===== src/rtl/reg_scoreboard_file_if.sv =====
// Bus bundle for the scoreboarded register file: issue port, writeback
// port, and two read ports with per-port busy and sticky error flags.
// There is no valid/ready handshake on this bus. issue_en and wb_en act as
// single-cycle qualifiers and are always accepted. The read ports are purely
// combinational.
interface reg_scoreboard_file_if;
  logic        issue_en;
  logic [4:0]  issue_addr;
  logic        wb_en;
  logic [4:0]  wb_addr;
  logic [31:0] wb_data;
  logic [4:0]  rs_addr;
  logic [4:0]  rt_addr;
  logic [31:0] rs_data;
  logic [31:0] rt_data;
  logic        rs_busy;
  logic        rt_busy;
  logic        ovf_err;
  logic        unf_err;

  // Pipeline side: drives issue/writeback/read addresses, observes results.
  modport master (
    output issue_en, issue_addr, wb_en, wb_addr, wb_data, rs_addr, rt_addr,
    input  rs_data, rt_data, rs_busy, rt_busy, ovf_err, unf_err
  );

  // Register file side.
  modport slave (
    input  issue_en, issue_addr, wb_en, wb_addr, wb_data, rs_addr, rt_addr,
    output rs_data, rt_data, rs_busy, rt_busy, ovf_err, unf_err
  );
endinterface


===== src/rtl/reg_scoreboard_file.sv =====
// 32x32 register file with a per-register pending-write counter.
// An issue increments the destination counter and a writeback decrements it.
// A read port reports busy while any write to its register is still in
// flight. The writeback in the current cycle already counts as delivered,
// because its data is bypassed onto the read port in that same cycle.
module reg_scoreboard_file #(
  parameter int CNT_W = 2
) (
  input logic                  clk,
  input logic                  reset,
  reg_scoreboard_file_if.slave bus
);

  localparam logic [CNT_W-1:0] CNT_MAX = {CNT_W{1'b1}};

  logic [31:0]      regs [32];
  logic [CNT_W-1:0] cnt  [32];
  logic             ovf_q;
  logic             unf_q;

  // Register 0 is excluded from both data writes and counting.
  logic issue_hit;
  logic wb_hit;
  logic same_reg;

  assign issue_hit = bus.issue_en && (bus.issue_addr != 5'd0);
  assign wb_hit    = bus.wb_en && (bus.wb_addr != 5'd0);
  assign same_reg  = issue_hit && wb_hit && (bus.issue_addr == bus.wb_addr);

  // Storage, counters and sticky error flags. Reset clears them asynchronously.
  always_ff @(posedge clk or posedge reset) begin
    if (reset) begin
      for (int i = 0; i < 32; i++) begin
        regs[i] <= '0;
        cnt[i]  <= '0;
      end
      ovf_q <= 1'b0;
      unf_q <= 1'b0;
    end else begin
      if (wb_hit) begin
        regs[bus.wb_addr] <= bus.wb_data;
      end
      // Issue and writeback to the same register in the same cycle cancel,
      // even at the counter limits, and raise no error.
      if (issue_hit && !same_reg) begin
        if (cnt[bus.issue_addr] == CNT_MAX) begin
          ovf_q <= 1'b1;
        end else begin
          cnt[bus.issue_addr] <= cnt[bus.issue_addr] + 1'b1;
        end
      end
      if (wb_hit && !same_reg) begin
        if (cnt[bus.wb_addr] == '0) begin
          unf_q <= 1'b1;
        end else begin
          cnt[bus.wb_addr] <= cnt[bus.wb_addr] - 1'b1;
        end
      end
    end
  end

  // Read port A: register 0 reads zero. Otherwise the writeback is bypassed,
  // else storage is read. Busy is set if more writes are pending than the
  // one being delivered right now.
  always_comb begin
    logic rs_dec;
    rs_dec      = bus.wb_en && (bus.wb_addr == bus.rs_addr);
    bus.rs_data = '0;
    bus.rs_busy = 1'b0;
    if (bus.rs_addr != 5'd0) begin
      bus.rs_data = rs_dec ? bus.wb_data : regs[bus.rs_addr];
      bus.rs_busy = cnt[bus.rs_addr] > CNT_W'(rs_dec);
    end
  end

  // Read port B: identical rules to port A.
  always_comb begin
    logic rt_dec;
    rt_dec      = bus.wb_en && (bus.wb_addr == bus.rt_addr);
    bus.rt_data = '0;
    bus.rt_busy = 1'b0;
    if (bus.rt_addr != 5'd0) begin
      bus.rt_data = rt_dec ? bus.wb_data : regs[bus.rt_addr];
      bus.rt_busy = cnt[bus.rt_addr] > CNT_W'(rt_dec);
    end
  end

  assign bus.ovf_err = ovf_q;
  assign bus.unf_err = unf_q;

endmodule


===== src/flat_wrapper.sv =====
// flat-port wrapper written by rule: the top's interface ports become plain ports
module reg_scoreboard_file_flat 
#(
  parameter int CNT_W = 2
)
  (clk, reset, bus_issue_en, bus_issue_addr, bus_wb_en, bus_wb_addr, bus_wb_data, bus_rs_addr, bus_rt_addr, bus_rs_data, bus_rt_data, bus_rs_busy, bus_rt_busy, bus_ovf_err, bus_unf_err);
  reg_scoreboard_file_if bus_i ();
  input logic clk;
  input logic reset;
  input wire logic [$bits(bus_i.issue_en)-1:0] bus_issue_en;
  input wire logic [$bits(bus_i.issue_addr)-1:0] bus_issue_addr;
  input wire logic [$bits(bus_i.wb_en)-1:0] bus_wb_en;
  input wire logic [$bits(bus_i.wb_addr)-1:0] bus_wb_addr;
  input wire logic [$bits(bus_i.wb_data)-1:0] bus_wb_data;
  input wire logic [$bits(bus_i.rs_addr)-1:0] bus_rs_addr;
  input wire logic [$bits(bus_i.rt_addr)-1:0] bus_rt_addr;
  output wire logic [$bits(bus_i.rs_data)-1:0] bus_rs_data;
  output wire logic [$bits(bus_i.rt_data)-1:0] bus_rt_data;
  output wire logic [$bits(bus_i.rs_busy)-1:0] bus_rs_busy;
  output wire logic [$bits(bus_i.rt_busy)-1:0] bus_rt_busy;
  output wire logic [$bits(bus_i.ovf_err)-1:0] bus_ovf_err;
  output wire logic [$bits(bus_i.unf_err)-1:0] bus_unf_err;
  assign bus_i.issue_en = bus_issue_en;
  assign bus_i.issue_addr = bus_issue_addr;
  assign bus_i.wb_en = bus_wb_en;
  assign bus_i.wb_addr = bus_wb_addr;
  assign bus_i.wb_data = bus_wb_data;
  assign bus_i.rs_addr = bus_rs_addr;
  assign bus_i.rt_addr = bus_rt_addr;
  assign bus_rs_data = bus_i.rs_data;
  assign bus_rt_data = bus_i.rt_data;
  assign bus_rs_busy = bus_i.rs_busy;
  assign bus_rt_busy = bus_i.rt_busy;
  assign bus_ovf_err = bus_i.ovf_err;
  assign bus_unf_err = bus_i.unf_err;
  reg_scoreboard_file #(.CNT_W(CNT_W)) u_core (.clk(clk), .reset(reset), .bus(bus_i));
endmodule

===== config.mk =====
export PLATFORM = asap7
export DESIGN_NAME = reg_scoreboard_file_flat
export DESIGN_NICKNAME = d
export VERILOG_FILES = /design/src/rtl/reg_scoreboard_file_if.sv /design/src/rtl/reg_scoreboard_file.sv /design/src/flat_wrapper.sv
export SDC_FILE = /design/constraint.sdc
export NUM_CORES = 2
export LEC_CHECK = 0
export ABC_AREA = 1
export BUFFER_PORTS_ARGS = -buffer_cell BUFx3_ASAP7_75t_R
export CAP_MARGIN = 20
export CORE_MARGIN = 1.2
export CORE_UTILIZATION = 25
export CORNER = BC
export CTS_BUF_LIST = BUFx16f_ASAP7_75t_R
export CTS_CLUSTER_SIZE = 30
export DETAILED_ROUTE_END_ITERATION = 7
export PLACE_DENSITY = 0.4
export SLEW_MARGIN = 25
export SYNTH_ARGS = -nofsm -noshare
export SYNTH_HDL_FRONTEND = slang
export SYNTH_SLANG_ARGS = --single-unit

===== constraint.sdc =====
# times in ps, capacitances in fF
create_clock -name clk -period 3370 [get_ports clk]
set_clock_uncertainty 15 [all_clocks]
set_input_delay 1011 -clock clk [delete_from_list [all_inputs] [get_ports clk]]
set_output_delay 1011 -clock clk [all_outputs]
set_load 2 [all_outputs]

==> results.json <==
{
  "p_clk_share_pct": 22.8,
  "setup_viol": 0,
  "stdcell_area_sq_mm": 0.001150,
  "fin_crit_sh_pct": 77.02,
  "avgSynthCellArea_sq_um": 0.1228,
  "die_x_microns": 68.27,
  "end_kind": "primary output",
  "syn-instance-count": 8835,
  "p_seq_share_pct": 41.7,
  "wl_m3_microns": 19830,
  "grt_pass1_vias": 74390,
  "synth_ff_type": "DFFASRHQNx1",
  "drt_iter0_drc": 1951,
  "syn_area_sq_mm": 0.001085,
  "max_stage_delay_ps": 65,
  "synth_seq_cells": 1056,
  "hp-class": "register to register",
  "worst_setup_path_start_kind": "input pin",
  "p_sw_share_pct": 36.70,
  "io_pins": 124,
  "start_util_pct": 25.13,
  "arrival_ps": 1570,
  "clk_pin_slew_ps": 16,
  "yosysWarnings": 1,
  "place.gp.congestion": 0.5690,
  "rsz0062_at_grt": "no",
  "p_int_mw": 1.091,
  "place_inst": 10060,
  "clock-root-buffer": "BUFx16f",
  "final_nets": 9468,
  "syn2layout_area_growth_pct": 6.003,
  "max_cap_viol_count": 0,
  "hold_viol": 0,
  "tightest_slew_ps": 293.4,
  "cts.sinks": 1056,
  "ys_types": 40,
  "antennaDiodeCount": 0,
  "grtUsageTotal_pct": 10.40,
  "final_cell_mix": "AO21x1 (2146), NOR2x1 (1355), DFFASRHQNx1 (1056), TIEHIx1 (1056), NAND2x1 (1048)",
  "vias": 89540,
  "status": "finished, final reports clean",
  "routed-wl-m4_microns": 4002,
  "peakVddDrop_mv": 0.7361,
  "final_cells": 10190,
  "path_max_fanout": 96,
  "ctsResizeCount": 0,
  "leakage_nw": 571.2,
  "coreArea_sq_mm": 0.004315,
  "final_common_cell": "AO21x1",
  "crit_slowest_cell": "OA211x2",
  "power.density_mw_per_mm2": 1499,
  "fillCellCount": 19700,
  "relSlewSlack_pct": 8.306,
  "crit_top_cell": "AO21x1",
  "switching_power_mw": 0.6327,
  "dieHeight_microns": 68.27,
  "drive_gt1_share_pct": 14.19,
  "routedWlPerCell_microns": 4.121,
  "wl_m2_microns": 17600,
  "via_per_inst": 8.785,
  "die_area_sq_mm": 0.004660,
  "yosys.area.top_type": "DFFASRHQNx1",
  "drcViolationCount": 0,
  "synthArstFlopShare_pct": 100.0,
  "cts_setup_buffers": 0,
  "layout_setup_ws_ps": 774.4,
  "drt-total-wl_microns": 42010,
  "top_layer": "M5",
  "combPwrFrac_pct": 35.5,
  "yosys.area.top_type_share_pct": 36.91,
  "crit_required_ps": 2344,
  "fmax_ghz": 0.3853,
  "timing.setup.tns_ps": 0,
  "hold_buffers": 0,
  "io_buffers": 123,
  "insertion_delay_ps": 82,
  "path_cells": "BUFx12 -> INVx3 -> BUFx3 -> BUFx6f -> BUFx6f -> OA211x2 -> AO21x1 -> AO21x1 -> AO21x1 -> AOI21x1 -> AOI21x1 -> BUFx3",
  "fin_crit_ps": 2596,
  "grt_max_degree": 98,
  "critPathKind": "input pin to primary output",
  "htree_num_levels": 3,
  "seq_area_frac_synth_pct": 36.91,
  "grt_first_pass_wirelength_microns": 56420,
  "hpwl_microns": 23870,
  "num_rows": 243,
  "dp_slack_ps": 831.2,
  "cts_tree": "built",
  "ant_nets": 0,
  "clk_path_buf_depth": 3,
  "overflow": 0,
  "place_area_sq_mm": 0.001118,
  "cts_made_buffers": 66,
  "synthTopCellsByArea": "DFFASRHQNx1 (37%), AO21x1 (17%), NOR2x1 (11%), NAND2x1 (8.5%), BUFx2 (5.4%)",
  "first_pass_iters": 6,
  "slew_viol_final": 0
}
-- cell usage after synthesis, types with 8 or more instances --
| master | count |
|---|---|
| AO21x1 | 2146 |
| OA211x2 | 418 |
| AO22x1 | 8 |
| AOI22x1 | 21 |
| AOI21x1 | 388 |
| OAI21x1 | 140 |
| DFFASRHQNx1 | 1056 |
| BUFx2 | 809 |
| NAND2x2 | 12 |
| AO221x1 | 20 |
| AO32x1 | 74 |
| BUFx3 | 13 |
| NAND2x1 | 1054 |
| OA21x2 | 307 |
| AOI221x1 | 24 |
| AND3x1 | 127 |
| INVx1 | 631 |
| NOR2x1 | 1362 |
| OR2x2 | 13 |
| AND2x2 | 142 |
-- per-layer routing --
layer | vias to the layer above | track usage, %
M7 | - | 0
M6 | 0 | 0
M5 | 0 | 1.052
M4 | 302 | 2.793
M3 | 5789 | 20.76
M2 | 53870 | 25.99
M1 | 29580 | -
-- area by class of cell --
class	instances	area [sq um]	share of cell area, %
multi-input combinational	6302	594.9	51.74
sequential	1056	400.3	34.82
tie	1056	46.19	4.018
timing repair buffer	288	32.31	2.810
inverter	642	28.72	2.498
clock buffer	71	22.77	1.981
tap	731	21.32	1.854
clock inverter	47	3.178	0.2765
-- worst max-delay path, delay by kind of cell --
family | cells | cell delay, ps
buffers and inverters | 6 | 240
AOI/OAI and AO/OA | 6 | 143
-- flip-flops by register name (all words and copies together), names as in the netlist --
signal	count
u_core.bus.unf_err	1
u_core.cnt	62
u_core.regs	992
u_core.bus.ovf_err	1
-- kinds of logic after synthesis --
| kind of cell | synth area share (%) |
|---|---|
| other | 0.004033 |
| AND/OR/NAND/NOR | 22.37 |
| buffers and inverters | 8.310 |
| AO/OA/AOI/OAI | 32.33 |
| flip-flops | 36.91 |
| XOR/XNOR | 0.07394 |
-- power groups by stage --
stage	sequential, mW	combinational [mW]	clock [mW]
after floorplan	0.760	0.530	0
after global placement	0.728	0.601	0
after detailed placement	0.727	0.603	0
after CTS	0.719	0.605	0.400
after global routing	0.726	0.638	0.414
final	0.719	0.612	0.394
-- final timing paths --
kind	startpoint	endpoint	slack, ps	cells after the start
min in group asynchronous	reset	u_core.regs[773]	937	2
max in group asynchronous	reset	u_core.regs[885]	2001	6
min reg2reg	u_core.cnt[2]	u_core.cnt[2]	31	1
max reg2reg	u_core.cnt[0]	u_core.cnt[31]	2928	13
max	bus_rt_addr[0]	bus_rt_data[18]	774	12
min	u_core.cnt[2]	u_core.cnt[2]	31	1
-- stage by stage --
stage	hold WS, ps	power [mW]	util, %
finish	31.44	1.724	26.64
global route	32.93	1.778	26.64
CTS	31.37	1.724	26.52
floorplan	27.71	1.290	-
detailed placement	31.19	1.330	25.91
global placement	30.96	1.328	25.90
(Power assumes the default switching activity.)
